--- config.mk ---
export PLATFORM = asap7
export DESIGN_NAME = uart_boot_loader
export DESIGN_NICKNAME = d
export VERILOG_FILES = /design/src/rtl/uart_boot_loader.sv
export SDC_FILE = /design/constraint.sdc
export NUM_CORES = 1
export LEC_CHECK = 0
export BUFFER_PORTS_ARGS = -buffer_cell BUFx2_ASAP7_75t_R
export CAP_MARGIN = 20
export CORE_ASPECT_RATIO = 0.75
export CORE_UTILIZATION = 36
export CORNER = WC
export DETAILED_ROUTE_END_ITERATION = 16
export PLACE_DENSITY = 0.69
export RECOVER_POWER = 100
export SLEW_MARGIN = 20
export SYNTH_ARGS = -nofsm -noshare
export SYNTH_HDL_FRONTEND = slang
export SYNTH_SLANG_ARGS = --single-unit
--- constraint.sdc ---
# times in ps, capacitances in fF
create_clock -name clk -period 1770 [get_ports clk]
set_input_delay 442.5 -clock clk [delete_from_list [all_inputs] [get_ports clk]]
set_output_delay 442.5 -clock clk [all_outputs]
set_load 0.5 [all_outputs]
--- src/rtl/uart_boot_loader.sv ---
// rtl/uart_boot_loader.sv - polls a UART Lite over AXI4-lite and writes a length-prefixed image into instruction BRAM
// Optional UART_BOOT_LOADER_ACK_EN: after the last word, wait for TX space and send a single 0xAA acknowledge byte.
module uart_boot_loader #(
  parameter int unsigned MAX_WORDS = 16384,
  parameter logic [3:0]  RX_ADDR   = 4'h0,
  parameter logic [3:0]  TX_ADDR   = 4'h4,
  parameter logic [3:0]  STAT_ADDR = 4'h8
) (
  input  logic        clk,
  input  logic        rstn,
  input  logic        start,
  output logic [3:0]  uart_axi_araddr,
  output logic        uart_axi_arvalid,
  input  logic        uart_axi_arready,
  input  logic [31:0] uart_axi_rdata,
  input  logic [1:0]  uart_axi_rresp,
  input  logic        uart_axi_rvalid,
  output logic        uart_axi_rready,
  output logic [3:0]  uart_axi_awaddr,
  output logic        uart_axi_awvalid,
  input  logic        uart_axi_awready,
  output logic [31:0] uart_axi_wdata,
  output logic [3:0]  uart_axi_wstrb,
  output logic        uart_axi_wvalid,
  input  logic        uart_axi_wready,
  input  logic [1:0]  uart_axi_bresp,
  input  logic        uart_axi_bvalid,
  output logic        uart_axi_bready,
  output logic [31:0] inst_addra,
  output logic [31:0] inst_dina,
  output logic [3:0]  inst_wea,
  output logic        busy,
  output logic        done,
  output logic        err
);

  localparam int unsigned WCW = $clog2(MAX_WORDS + 1);

  typedef enum logic [3:0] {
    IDLE, AR_STAT, R_STAT, AR_RX, R_RX, WRITE, FINISH, DONE_ST, ERR_ST,
    ACK_AR, ACK_R, ACK_W, ACK_B
  } state_t;

  state_t         state_q, state_d;
  logic [31:0]    addr_q, addr_d;
  logic [31:0]    sh_q, sh_d;
  logic [1:0]     bcnt_q, bcnt_d;
  logic [WCW-1:0] wcnt_q, wcnt_d;
  logic           hdr_q, hdr_d;
  logic [31:0]    word_next;

  // Only the low byte of RX data and two status bits carry meaning.
  logic unused_rdata;
  assign unused_rdata = ^uart_axi_rdata[31:8];

`ifdef UART_BOOT_LOADER_ACK_EN
  logic aw_done_q, aw_done_d, w_done_q, w_done_d;

  always_ff @(posedge clk or negedge rstn) begin
    if (!rstn) begin
      aw_done_q <= 1'b0;
      w_done_q  <= 1'b0;
    end else begin
      aw_done_q <= aw_done_d;
      w_done_q  <= w_done_d;
    end
  end
`else
  assign uart_axi_awaddr  = '0;
  assign uart_axi_awvalid = 1'b0;
  assign uart_axi_wdata   = '0;
  assign uart_axi_wstrb   = '0;
  assign uart_axi_wvalid  = 1'b0;
  assign uart_axi_bready  = 1'b0;

  logic unused_ack;
  assign unused_ack = ^{uart_axi_awready, uart_axi_wready, uart_axi_bresp, uart_axi_bvalid};
`endif

  always_ff @(posedge clk or negedge rstn) begin
    if (!rstn) begin
      state_q <= IDLE;
      addr_q  <= '0;
      sh_q    <= '0;
      bcnt_q  <= '0;
      wcnt_q  <= '0;
      hdr_q   <= 1'b0;
    end else begin
      state_q <= state_d;
      addr_q  <= addr_d;
      sh_q    <= sh_d;
      bcnt_q  <= bcnt_d;
      wcnt_q  <= wcnt_d;
      hdr_q   <= hdr_d;
    end
  end

  always_comb begin
    state_d          = state_q;
    addr_d           = addr_q;
    sh_d             = sh_q;
    bcnt_d           = bcnt_q;
    wcnt_d           = wcnt_q;
    hdr_d            = hdr_q;
    uart_axi_araddr  = '0;
    uart_axi_arvalid = 1'b0;
    uart_axi_rready  = 1'b0;
    inst_addra       = '0;
    inst_dina        = '0;
    inst_wea         = '0;
    word_next        = {sh_q[23:0], uart_axi_rdata[7:0]};
`ifdef UART_BOOT_LOADER_ACK_EN
    uart_axi_awaddr  = '0;
    uart_axi_awvalid = 1'b0;
    uart_axi_wdata   = '0;
    uart_axi_wstrb   = '0;
    uart_axi_wvalid  = 1'b0;
    uart_axi_bready  = 1'b0;
    aw_done_d        = aw_done_q;
    w_done_d         = w_done_q;
`endif
    case (state_q)
      IDLE: begin
        if (start) begin
          state_d = AR_STAT;
          hdr_d   = 1'b1;
        end
      end
      AR_STAT: begin
        uart_axi_araddr  = STAT_ADDR;
        uart_axi_arvalid = 1'b1;
        if (uart_axi_arready) state_d = R_STAT;
      end
      R_STAT: begin
        uart_axi_rready = 1'b1;
        if (uart_axi_rvalid) begin
          if (uart_axi_rresp != 2'b00)  state_d = ERR_ST;
          else if (uart_axi_rdata[0])   state_d = AR_RX;
          else                          state_d = AR_STAT;
        end
      end
      AR_RX: begin
        uart_axi_araddr  = RX_ADDR;
        uart_axi_arvalid = 1'b1;
        if (uart_axi_arready) state_d = R_RX;
      end
      R_RX: begin
        uart_axi_rready = 1'b1;
        if (uart_axi_rvalid) begin
          if (uart_axi_rresp != 2'b00) begin
            state_d = ERR_ST;
          end else begin
            sh_d    = word_next;
            bcnt_d  = bcnt_q + 2'd1;
            state_d = AR_STAT;
            // First completed word is the image length, not payload.
            if (bcnt_q == 2'd3) begin
              if (!hdr_q) begin
                state_d = WRITE;
              end else if (word_next > MAX_WORDS) begin
                state_d = ERR_ST;
              end else if (word_next == 32'd0) begin
                state_d = FINISH;
              end else begin
                wcnt_d = word_next[WCW-1:0];
                hdr_d  = 1'b0;
              end
            end
          end
        end
      end
      WRITE: begin
        inst_addra = addr_q;
        inst_dina  = sh_q;
        inst_wea   = 4'b1111;
        addr_d     = addr_q + 32'd4;
        wcnt_d     = wcnt_q - WCW'(1);
        state_d    = (wcnt_q == WCW'(1)) ? FINISH : AR_STAT;
      end
`ifdef UART_BOOT_LOADER_ACK_EN
      FINISH: state_d = ACK_AR;
      ACK_AR: begin
        uart_axi_araddr  = STAT_ADDR;
        uart_axi_arvalid = 1'b1;
        if (uart_axi_arready) state_d = ACK_R;
      end
      ACK_R: begin
        uart_axi_rready = 1'b1;
        if (uart_axi_rvalid) begin
          if (uart_axi_rresp != 2'b00) state_d = ERR_ST;
          else if (!uart_axi_rdata[3]) state_d = ACK_W;
          else                         state_d = ACK_AR;
        end
      end
      ACK_W: begin
        // Address and data channels may complete on different cycles.
        uart_axi_awaddr  = TX_ADDR;
        uart_axi_wdata   = 32'h0000_00AA;
        uart_axi_wstrb   = 4'b0001;
        uart_axi_awvalid = !aw_done_q;
        uart_axi_wvalid  = !w_done_q;
        aw_done_d        = aw_done_q | uart_axi_awready;
        w_done_d         = w_done_q | uart_axi_wready;
        if (aw_done_d && w_done_d) begin
          state_d   = ACK_B;
          aw_done_d = 1'b0;
          w_done_d  = 1'b0;
        end
      end
      ACK_B: begin
        uart_axi_bready = 1'b1;
        if (uart_axi_bvalid) state_d = (uart_axi_bresp != 2'b00) ? ERR_ST : DONE_ST;
      end
`else
      FINISH: state_d = DONE_ST;
`endif
      DONE_ST: state_d = DONE_ST;
      ERR_ST:  state_d = ERR_ST;
      default: state_d = IDLE;
    endcase
  end

  assign busy = (state_q != IDLE) && (state_q != DONE_ST) && (state_q != ERR_ST);
  assign done = (state_q == DONE_ST);
  assign err  = (state_q == ERR_ST);

endmodule

==> flow_summary.json, run 1 <==
{
  "die-height_um": 14.5,
  "global_route.overflow_total": 0,
  "combinational_family_with_the_most_area_after_synthesis": "simple AND/OR/NAND/NOR gates",
  "finalWorstPathRequiredPeriod_ps": 1268,
  "end_kind": "output port",
  "clock_tree_from_tritoncts": "built",
  "yosys.area_share.simple_pct": 27.5,
  "rows": 45,
  "ys_seq_area_share_pct": 42.5,
  "wire_length_of_the_first_global_routing_pass_um": 2370,
  "cts.sinks": 84,
  "crit_slowest_cell": "BUFx2",
  "fraction_of_the_core_area_covered_by_cells_at_the_end_of_the_flow_pct": 42.5,
  "synth_most_common_cell": "DFFASRHQNx1",
  "synth_adder_area_share_pct": 0,
  "clock.fmax_mhz": 789,
  "maximum_clock_path_buffer_count": 2,
  "dr.first_iter.drc_count": 130,
  "total_leakage_power_nw": 1010,
  "clock_transition_time_at_the_flip_flop_clock_pins_of_the_worst_setup_and_hold_paths_ps": 41,
  "syn_inst": 542,
  "hpwl_um": 1110,
  "start_util_pct": 37.1,
  "synth_top_area_share_pct": 42.5,
  "violations": "slew limit",
  "grt_use_total_pct": 6.79,
  "critical_path.max_stage_delay_ps": 220,
  "vias_per_cell": 6.49,
  "reg2reg_slack_ps": 899,
  "detailroute.via_count": 5145,
  "critical-path-top-delay-family": "buffers and inverters",
  "antenna_cells": 0,
  "detailedRoute.firstPassIterationCount": 4,
  "cp.buffers_inverters": 4,
  "hold_buffers": 0,
  "worst_skew_pair.late_latency_ps": 97,
  "min-delay-path-class": "reg2reg",
  "drv.max_cap_violation_count": 0,
  "clockRootBuffer": "BUFx4",
  "post_synth_main_area_contributors": "DFFASRHQNx1 (42%), NOR2x1 (8.6%), BUFx2 (6.8%)",
  "worst_path_cell_chain": "INVx1, OR4x1, BUFx2, BUFx2, NOR2x1, BUFx2",
  "placeable_area_um2": 202,
  "synth_unique_cells": 33,
  "postSynthRegisterBits": 84,
  "grt_max_degree": 64,
  "arrival_ps": 825,
  "port_buffer_count": 86,
  "timing.critical_path.fanout_max": 63,
  "synth_commonest_cells": "DFFASRHQNx1 (84), NOR2x1 (74), BUFx2 (70)",
  "yosys_warnings": 1,
  "post-route-period-util_pct": 71.6,
  "power-per-cell-area_nw_per_um2": 712,
  "timing.critical_path.required_ps": 1328,
  "ir_worst_vdd_mv": 0.390,
  "postSynthAreaPerCell_um2": 0.138,
  "normalized_max_slew_margin_pct": -57.2,
  "syn_std_cell_area_um2": 75.0,
  "timing.clock.skew_ps": 7.79,
  "worstSetupStartpointType": "flop",
  "drv_slew": 146,
  "run_status": "finished with violations",
  "cts-htree-levels": 3,
  "first_global_vias": 4642,
  "die_area_um2": 271,
  "drt-total-wl_um": 1510,
  "totalNegativeSetupSlack_ps": 0,
  "cts_resized": 0,
  "timing_worst_setup_path_type": "reg2out",
  "nets": 742,
  "worstMarginPinSlew_ps": 503,
  "final-setup-viol-count": 0,
  "place_congestion": 0.557,
  "rsz_0062_raised_after_global_routing": "no",
  "critical_path.most_common_cell": "BUFx2",
  "routedWlPerCell_um": 1.90,
  "tot_pwr_uw": 61.1,
  "postcts_setup_bufs": 0,
  "ant_nets": 0,
  "synth_top_cell_by_area": "DFFASRHQNx1",
  "fraction_of_the_mapped_netlist_area_in_compound_gates_pct": 13.6,
  "post_route_cells_drive_above_1_share_pct": 30.9,
  "synth-main-ff-cell": "DFFASRHQNx1",
  "synth-xor-area-share_pct": 6.42,
  "pin_count": 164,
  "drt_drc_violations_left": 0,
  "fp.dieW_um": 18.7,
  "hold_violations": 0,
  "area_delta_synth_final_pct": 14.5,
  "share_of_synthesized_registers_carrying_an_async_set_or_reset_pct": 100,
  "cts-buffers-inserted": 9
}
==> cells in the final DEF, fill, tap and decap left out, drive strengths merged, types with 7 or more instances in the layout <==
master / synthesis / final
AND2: 42 / 42
AND3: 23 / 23
AND4: 7 / 7
AND5: 8 / 8
AO21: 22 / 22
AOI21: 24 / 24
BUF: 80 / 105
DFFASRHQN: 84 / 84
INV: 29 / 35
NAND2: 17 / 17
NOR2: 74 / 74
OA21: 15 / 15
OR2: 8 / 8
OR3: 25 / 25
OR4: 13 / 13
OR5: 8 / 8
TIEHI: 1 / 84
TIELO: 1 / 48
XNOR2: 7 / 7
XOR2: 23 / 23
==> per-stage QoR <==
| step | hold WS [ps] | cell area (µm²) | std cells | setup WS [ps] |
|---|---|---|---|---|
| 3_3_place_gp | 86.6 | 83.9 | 773 | 768 |
| 5_1_grt | 87.4 | 85.8 | 793 | 453 |
| 4_1_cts | 86.5 | 85.9 | 791 | 652 |
| 3_5_place_dp | 86.9 | 84.3 | 775 | 768 |
| 2_1_floorplan | 83.4 | 80.7 | 672 | 880 |
| 6_report | 85.9 | 85.8 | 793 | 502 |
==> power by group <==
| part | switching, mW | leakage (nW) | internal (mW) |
|---|---|---|---|
| Clock | 0.0163 | 28.6 | 0.0106 |
| Sequential | 0.000176 | 197 | 0.0296 |
| Combinational | 0.00271 | 781 | 0.000649 |
| Total | 0.0192 | 1010 | 0.0409 |
==> cell families after synthesis <==
group,Yosys count
compound gates,91
xor+xnor,30
buf+inv,109
flops,84
other cells,2
simple gates,226
==> final cells by class <==
class	count	area, µm²
Tie cell	132	5.77
Clock inverter	6	0.569
Sequential cell	84	31.8
Tap cell	90	2.62
Fill cell	1046	116
Multi-Input combinational cell	347	35.7
Inverter	29	1.27
Clock buffer	10	1.12
Timing Repair Buffer	95	6.93
==> state kept, by name (all words and copies together) (netlist names) <==
name,count
wcnt_q,15
sh_q,32
addr_q,30
hdr_q,1
bcnt_q,2
state_q,4
==> routing by layer <==
| metal | up-vias | routed length (µm) | track usage, % |
|---|---|---|---|
| M2 | 2760 | 621 | 17.2 |
| M6 | 0 | 0 | 0 |
| M5 | 0 | 61 | 1.58 |
| M3 | 345 | 652 | 11.9 |
| M1 | 1961 | - | - |
| M4 | 79 | 169 | 2.79 |
| M7 | - | 0 | 0 |
==> path summary, 6_finish.rpt <==
check / from / to / depth (start not counted)
worst max-delay path: state_q[3]$_DFFE_PN0P_ / inst_addra[2] / 6
worst min-delay path: sh_q[30]$_DFFE_PN0P_ / sh_q[30]$_DFFE_PN0P_ / 1
worst max register to register: state_q[3]$_DFFE_PN0P_ / addr_q[28]$_DFFE_PN0P_ / 8
worst min register to register: sh_q[30]$_DFFE_PN0P_ / sh_q[30]$_DFFE_PN0P_ / 1
max in group asynchronous: rstn / sh_q[10]$_DFFE_PN0P_ / 4
min in group asynchronous: rstn / addr_q[30]$_DFFE_PN0P_ / 1
==> worst reg2reg max path: cells and delay by family (launching register included) <==
family	cells	stage delay, ps
simple gates	4	355
xor+xnor	1	51
flops	1	135
buf+inv	3	302
(Power assumes the default switching activity.)
==> inputs of run 2 (changes only) <==
- PLACE_DENSITY: 0.69 -> 0.71
- clock period: 1770 -> 1120 ps (I/O delays scaled with it)
==> run 2 against run 1 <==
Net effect:
- the flow still finishes with violations (slew limit)
- worst setup slack worse by 290 ps
- count of clock-buffer cells in the layout unchanged
- total power up 61%
- via count up 0.86%
- first-iteration DRC count up 28%
- routed wire length down 1.5%
- core utilization up 0.47 points
- sequential share of layout area down 0.41 points
==> flow_summary.json, run 2 (synthesis results as in run 1) <==
{
  "timing.critical_path.fanout_max": 28,
  "hpwl_um": 1100,
  "area_delta_synth_final_pct": 15.7,
  "timing.rr.start": "state_q[3]$_DFFE_PN0P_",
  "clockRootBuffer": "BUFx4",
  "total_switching_power_uw": 32.3,
  "run_status": "finished with violations",
  "min_path_cells": 1,
  "global_route.overflow_total": 0,
  "cts.sinks": 84,
  "ant_nets": 0,
  "hold_buffers": 0,
  "post-route-period-util_pct": 81.0,
  "die_area_um2": 271,
  "hold_violations": 0,
  "worstSetupStartpointType": "flop",
  "reg2reg_depth": 8,
  "clock_tree_from_tritoncts": "built",
  "power-per-cell-area_nw_per_um2": 1140,
  "cts-buffers-inserted": 9,
  "arrival_ps": 627,
  "nets": 741,
  "post_route_cells_drive_above_1_share_pct": 30.8,
  "detailroute.via_count": 5189,
  "drv.max_cap_violation_count": 0,
  "place_congestion": 0.548,
  "biggest_regs": "sh_q x32, addr_q x30, wcnt_q x15",
  "final-setup-viol-count": 0,
  "violations": "slew limit",
  "mostFrequentLayoutCells": "BUFx2 (92), DFFASRHQNx1 (84), TIEHIx1 (84)",
  "layout.cells.most_common": "BUFx2",
  "crit_slowest_cell": "INVx1",
  "rows": 45,
  "endpoint": "inst_dina[4]",
  "start_util_pct": 37.1,
  "first_global_vias": 4673,
  "r2r_end": "addr_q[29]$_DFFE_PN0P_",
  "drt-total-wl_um": 1480,
  "worstMarginPinSlew_ps": 349,
  "die-height_um": 14.5,
  "critical_path.most_common_cell": "INVx1",
  "totalNegativeSetupSlack_ps": 0,
  "crit_cells": 5,
  "critical_path.max_stage_delay_ps": 156,
  "multi_input_comb_area_um2": 35.7,
  "normalized_max_slew_margin_pct": -9.16,
  "clock_transition_time_at_the_flip_flop_clock_pins_of_the_worst_setup_and_hold_paths_ps": 45,
  "drv_slew": 29,
  "critical-path-top-delay-family": "buffers and inverters",
  "power_report.internal_total_uw": 65.3,
  "register_area_um2": 31.8,
  "wire_length_of_the_first_global_routing_pass_um": 2320,
  "clock.fmax_mhz": 1100,
  "postcts_setup_bufs": 0,
  "flip_flop_count_of_the_largest_register_after_layout": 32,
  "reg2reg_slack_ps": 398,
  "worst_skew_pair.late_latency_ps": 97,
  "cp-startpoint": "state_q[3]$_DFFE_PN0P_",
  "vias_per_cell": 6.55,
  "drt_drc_violations_left": 0,
  "dr.first_iter.drc_count": 167,
  "timing.clock.skew_ps": 7.23,
  "end_kind": "output port",
  "timing.critical_path.required_ps": 840,
  "worst_path_cell_chain": "INVx1, OR4x1, INVx1, AND2x2, BUFx2",
  "routedWlPerCell_um": 1.87,
  "maximum_clock_path_buffer_count": 2,
  "p_seq_share_pct": 47.9,
  "cts_resized": 0,
  "cts-htree-levels": 3,
  "p_comb_share_pct": 6.2,
  "pin_count": 164,
  "timing_worst_setup_path_type": "reg2out",
  "ir_worst_vdd_mv": 0.656,
  "fp.dieW_um": 18.7,
  "grt_use_total_pct": 6.64,
  "grt_max_degree": 77,
  "finalWorstPathRequiredPeriod_ps": 907,
  "cp.buffers_inverters": 3,
  "total_leakage_power_nw": 1030,
  "pwr-share-clk_pct": 45.9,
  "port_buffer_count": 86,
  "antenna_cells": 0,
  "layout.filler_cells": 1033,
  "placeable_area_um2": 202,
  "min-delay-path-class": "reg2reg",
  "detailedRoute.firstPassIterationCount": 4,
  "largest_register": "sh_q",
  "switching_share_pct": 32.7,
  "worst_hold_slack_ps": 86.2,
  "rsz_0062_raised_after_global_routing": "no"
}
run 2: cell count changes in the layout (fill, tap and decap cells not counted):
cell	previous run	this run
BUFx16f	0	2
BUFx2	95	92
CKINVDCx6p67	0	2
INVx3	2	1
INVx4	0	1
INVx5	3	0
INVx6	1	2
run 2: area by class of cell:
class,instances,share of cell area (%)
multi-input combinational,347,41.1
sequential,84,36.7
tap,90,3.03
inverter,29,1.46
timing repair buffer,94,8.47
tie,132,6.66
clock inverter,6,1.26
clock buffer,10,1.29
run 2: how the worst min path moves through the flow:
| stage | startpoint | to |
|---|---|---|
| 2_1_floorplan | sh_q[1]$_DFFE_PN0P_ | wcnt_q[9]$_DFFE_PN0P_ |
| 3_3_place_gp | sh_q[27]$_DFFE_PN0P_ | sh_q[27]$_DFFE_PN0P_ |
| 3_5_place_dp | sh_q[24]$_DFFE_PN0P_ | sh_q[24]$_DFFE_PN0P_ |
| 4_1_cts | sh_q[24]$_DFFE_PN0P_ | sh_q[24]$_DFFE_PN0P_ |
| 5_1_grt | sh_q[30]$_DFFE_PN0P_ | sh_q[30]$_DFFE_PN0P_ |
| 6_report | sh_q[24]$_DFFE_PN0P_ | sh_q[24]$_DFFE_PN0P_ |
run 2: power groups by stage:
stage / clock [mW] / combinational [mW] / sequential [mW]
finish: 0.0452 / 0.00612 / 0.0473
global route: 0.0481 / 0.00671 / 0.0473
CTS: 0.0458 / 0.00587 / 0.0473
detailed placement: 0 / 0.00587 / 0.0489
global placement: 0 / 0.00586 / 0.0489
floorplan: 0 / 0.00546 / 0.0488
run 2: metrics by stage:
stage / cells / instance area, µm² / utilization, % / power (mW) / worst slack, ps
after global routing: 792 / 86.8 / 42.9 / 0.102 / 186
after floorplan: 672 / 80.7 / - / 0.0543 / 392
final: 792 / 86.8 / 42.9 / 0.0986 / 213
after CTS: 788 / 86.1 / 42.6 / 0.0990 / 267
after global placement: 772 / 83.8 / 41.5 / 0.0548 / 299
after detailed placement: 772 / 83.8 / 41.5 / 0.0548 / 297
run 2: layer usage:
metal / wire length [µm] / vias to the layer above / GRT usage (%) / part of all wire [%]
M1: - / 1959 / - / -
M2: 586 / 2807 / 16.1 / 40
M3: 676 / 346 / 12.2 / 46
M4: 169 / 77 / 3.03 / 11
M5: 51 / 0 / 1.32 / 3.4
M6: 0 / 0 / 0 / 0
M7: 0 / - / 0 / 0
==> inputs of run 3 (changes only) <==
- ABC_AREA: unset -> 1
- PLACE_DENSITY: 0.71 -> 0.68
- clock period: 1120 -> 890 ps (I/O delays scaled with it)
==> run 3 against run 2 <==
Net effect:
- the run still ends with slew limit unresolved
- clock skew increased by 0.40 ps
- worst hold slack got worse by 5.2 ps
- total power increased to 3.5 times the previous value
- count of clock-buffer cells in the layout increased by 3
- largest power group is now combinational cells
==> flow_summary.json, run 3 <==
{
  "run_status": "finished with violations",
  "violations": "slew limit",
  "pin_count": 164,
  "detailedRoute.firstPassIterationCount": 3,
  "synth_commonest_cells": "NOR2x1 (97), INVx1 (94), DFFASRHQNx1 (84)",
  "dr.first_iter.drc_count": 124,
  "cts.sinks": 84,
  "dr.max_layer_used": "M5",
  "port_buffer_count": 86,
  "worstMarginPinSlew_ps": 435,
  "worst_path_cell_chain": "INVx1, NAND2x2, NOR2x1, BUFx5, AND2x2, BUFx2",
  "synth_top_area_share_pct": 36.5,
  "synth_unique_cells": 35,
  "min-delay-path-class": "reg2reg",
  "drv.max_cap_violation_count": 0,
  "largest_register": "sh_q",
  "placeable_area_um2": 237,
  "syn_std_cell_area_um2": 87.2,
  "ir_worst_vdd_mv": 1.02,
  "drt-m2-wl_um": 746,
  "fp.dieW_um": 20.0,
  "antenna_cells": 0,
  "hold_violations": 0,
  "routedWlPerCell_um": 1.69,
  "postSynthRegisterBits": 84,
  "worst_skew_pair.late_latency_ps": 96,
  "place_congestion": 0.555,
  "start_util_pct": 36.8,
  "cts_resized": 0,
  "ys_seq_area_share_pct": 36.5,
  "postcts_setup_bufs": 0,
  "tot_pwr_uw": 344,
  "hold_buffers": 0,
  "post_synth_main_area_contributors": "DFFASRHQNx1 (36%), NOR2x1 (9.7%), AND2x2 (7.9%)",
  "rsz_0062_raised_after_global_routing": "no",
  "syn_inst": 698,
  "routed-wl-m3_um": 696,
  "drt-total-wl_um": 1620,
  "die-height_um": 15.5,
  "arrival_ps": 523,
  "grt_use_total_pct": 6.38,
  "m4WireLength_um": 111,
  "post-route-period-util_pct": 83.8,
  "layout.cells.most_common": "NOR2x1",
  "share_of_synthesized_registers_carrying_an_async_set_or_reset_pct": 100,
  "timing.clock.skew_ps": 7.63,
  "die_area_um2": 309,
  "ant_nets": 0,
  "clock.fmax_mhz": 1340,
  "totalNegativeSetupSlack_ps": 0,
  "clock_transition_time_at_the_flip_flop_clock_pins_of_the_worst_setup_and_hold_paths_ps": 38,
  "min-delay-start": "bcnt_q[1]$_DFFE_PN0P_",
  "synth_most_common_cell": "NOR2x1",
  "detailroute.via_count": 5674,
  "postSynthAreaPerCell_um2": 0.125,
  "clock_tree_from_tritoncts": "built",
  "cp-startpoint": "state_q[0]$_DFFE_PN0P_",
  "timing_worst_setup_path_type": "reg2out",
  "final-setup-viol-count": 0,
  "hpwl_um": 1240,
  "vias_per_cell": 5.92,
  "area_delta_synth_final_pct": 11.8,
  "timing.critical_path.fanout_max": 50,
  "crit_slowest_cell": "DFFASRHQNx1",
  "maximum_clock_path_buffer_count": 2,
  "wire_length_of_the_first_global_routing_pass_um": 2580,
  "normalized_max_slew_margin_pct": -36.1,
  "drt_drc_violations_left": 0,
  "timing.critical_path.required_ps": 668,
  "end_kind": "output port",
  "timing.rr.start": "state_q[2]$_DFFE_PN0P_",
  "synth_top_cell_by_area": "DFFASRHQNx1",
  "nets": 899,
  "synth-main-ff-cell": "DFFASRHQNx1",
  "drv_slew": 84,
  "cts-buffers-inserted": 9,
  "cts-htree-levels": 3,
  "global_route.overflow_total": 0,
  "yosys_warnings": 1,
  "grt_max_degree": 67,
  "clockRootBuffer": "BUFx4",
  "biggest_regs": "sh_q x32, addr_q x30, wcnt_q x15",
  "post_route_cells_drive_above_1_share_pct": 28.0,
  "worstSetupStartpointType": "flop",
  "rows": 49,
  "critical_path.max_stage_delay_ps": 135,
  "flip_flop_count_of_the_largest_register_after_layout": 32,
  "total_leakage_power_nw": 1040,
  "first_global_vias": 5189,
  "mostFrequentLayoutCells": "NOR2x1 (99), INVx1 (94), BUFx2 (92)",
  "power-per-cell-area_nw_per_um2": 3530,
  "finalWorstPathRequiredPeriod_ps": 746
}
-- run 3: cell count changes after synthesis, sizes merged, moves of 8 or more --
| cell | previous run | this run |
|---|---|---|
| AND2 | 42 | 82 |
| AO21 | 22 | 38 |
| INV | 29 | 97 |
| NAND2 | 17 | 79 |
| NAND3 | 0 | 19 |
| NOR2 | 74 | 102 |
| OAI21 | 6 | 22 |
| OR3 | 25 | 6 |
| OR4 | 13 | 2 |
| OR5 | 8 | 0 |
-- run 3: path summary, 6_finish.rpt --
path / to / slack (ps) / cells past startpoint
min in group asynchronous: wcnt_q[14]$_DFFE_PN0P_ / 126 / 1
max in group asynchronous: hdr_q$_DFFE_PN0P_ / 487 / 3
max reg2reg: hdr_q$_DFFE_PN0P_ / 207 / 7
max: inst_addra[21] / 144 / 6
min: bcnt_q[1]$_DFFE_PN0P_ / 81 / 1
min reg2reg: bcnt_q[1]$_DFFE_PN0P_ / 81 / 1
-- run 3: stage by stage --
step	util [%]	setup slack, ps	instances	instance area [µm²]	hold slack, ps
after detailed placement	40.7	251	940	96.4	82.3
after floorplan	-	261	828	92.9	79.3
after global routing	41.1	116	958	97.5	83.7
after global placement	40.7	253	940	96.4	81.5
after CTS	41.3	150	956	98.0	81.7
final	41.1	144	958	97.5	81.0
-- run 3: final cells by class --
type                       instances  area, µm²
tap                               98       2.86
inverter                          97       4.30
timing repair buffer              91       6.75
multi-input combinational        440       44.4
fill                            1238        140
sequential                        84       31.8
clock buffer                      13       1.31
tie                              132       5.77
clock inverter                     3      0.262
-- run 3: cell families (layout without fill, tap and decap cells) --
family / count (synthesis) / count (layout) / share of synthesized area (%)
AOI/OAI and AO/OA: 94 / 94 / 11.1
and+or+nand+nor: 322 / 322 / 36.0
buffers and inverters: 172 / 204 / 11.8
other: 2 / 132 / 0.100
xor gates and xnor gates: 24 / 24 / 4.41
DFF: 84 / 84 / 36.5
-- run 3: critical path: cells and delay by family (launching register included) --
family | cells | cell delay, ps
buffers and inverters | 3 | 157
and+or+nand+nor | 3 | 116
DFF | 1 | 135
-- run 3: per-layer routing --
layer	track usage (%)	vias up
M1	-	2266
M2	16.6	3056
M3	11.1	256
M4	2.03	96
M5	1.72	0
M6	0	0
M7	0	-
-- run 3: power breakdown --
| group | internal, mW | switching [mW] |
|---|---|---|
| registers | 0.0996 | 0.0297 |
| logic | 0.0692 | 0.0931 |
| clock network | 0.0212 | 0.0304 |
| total | 0.190 | 0.153 |
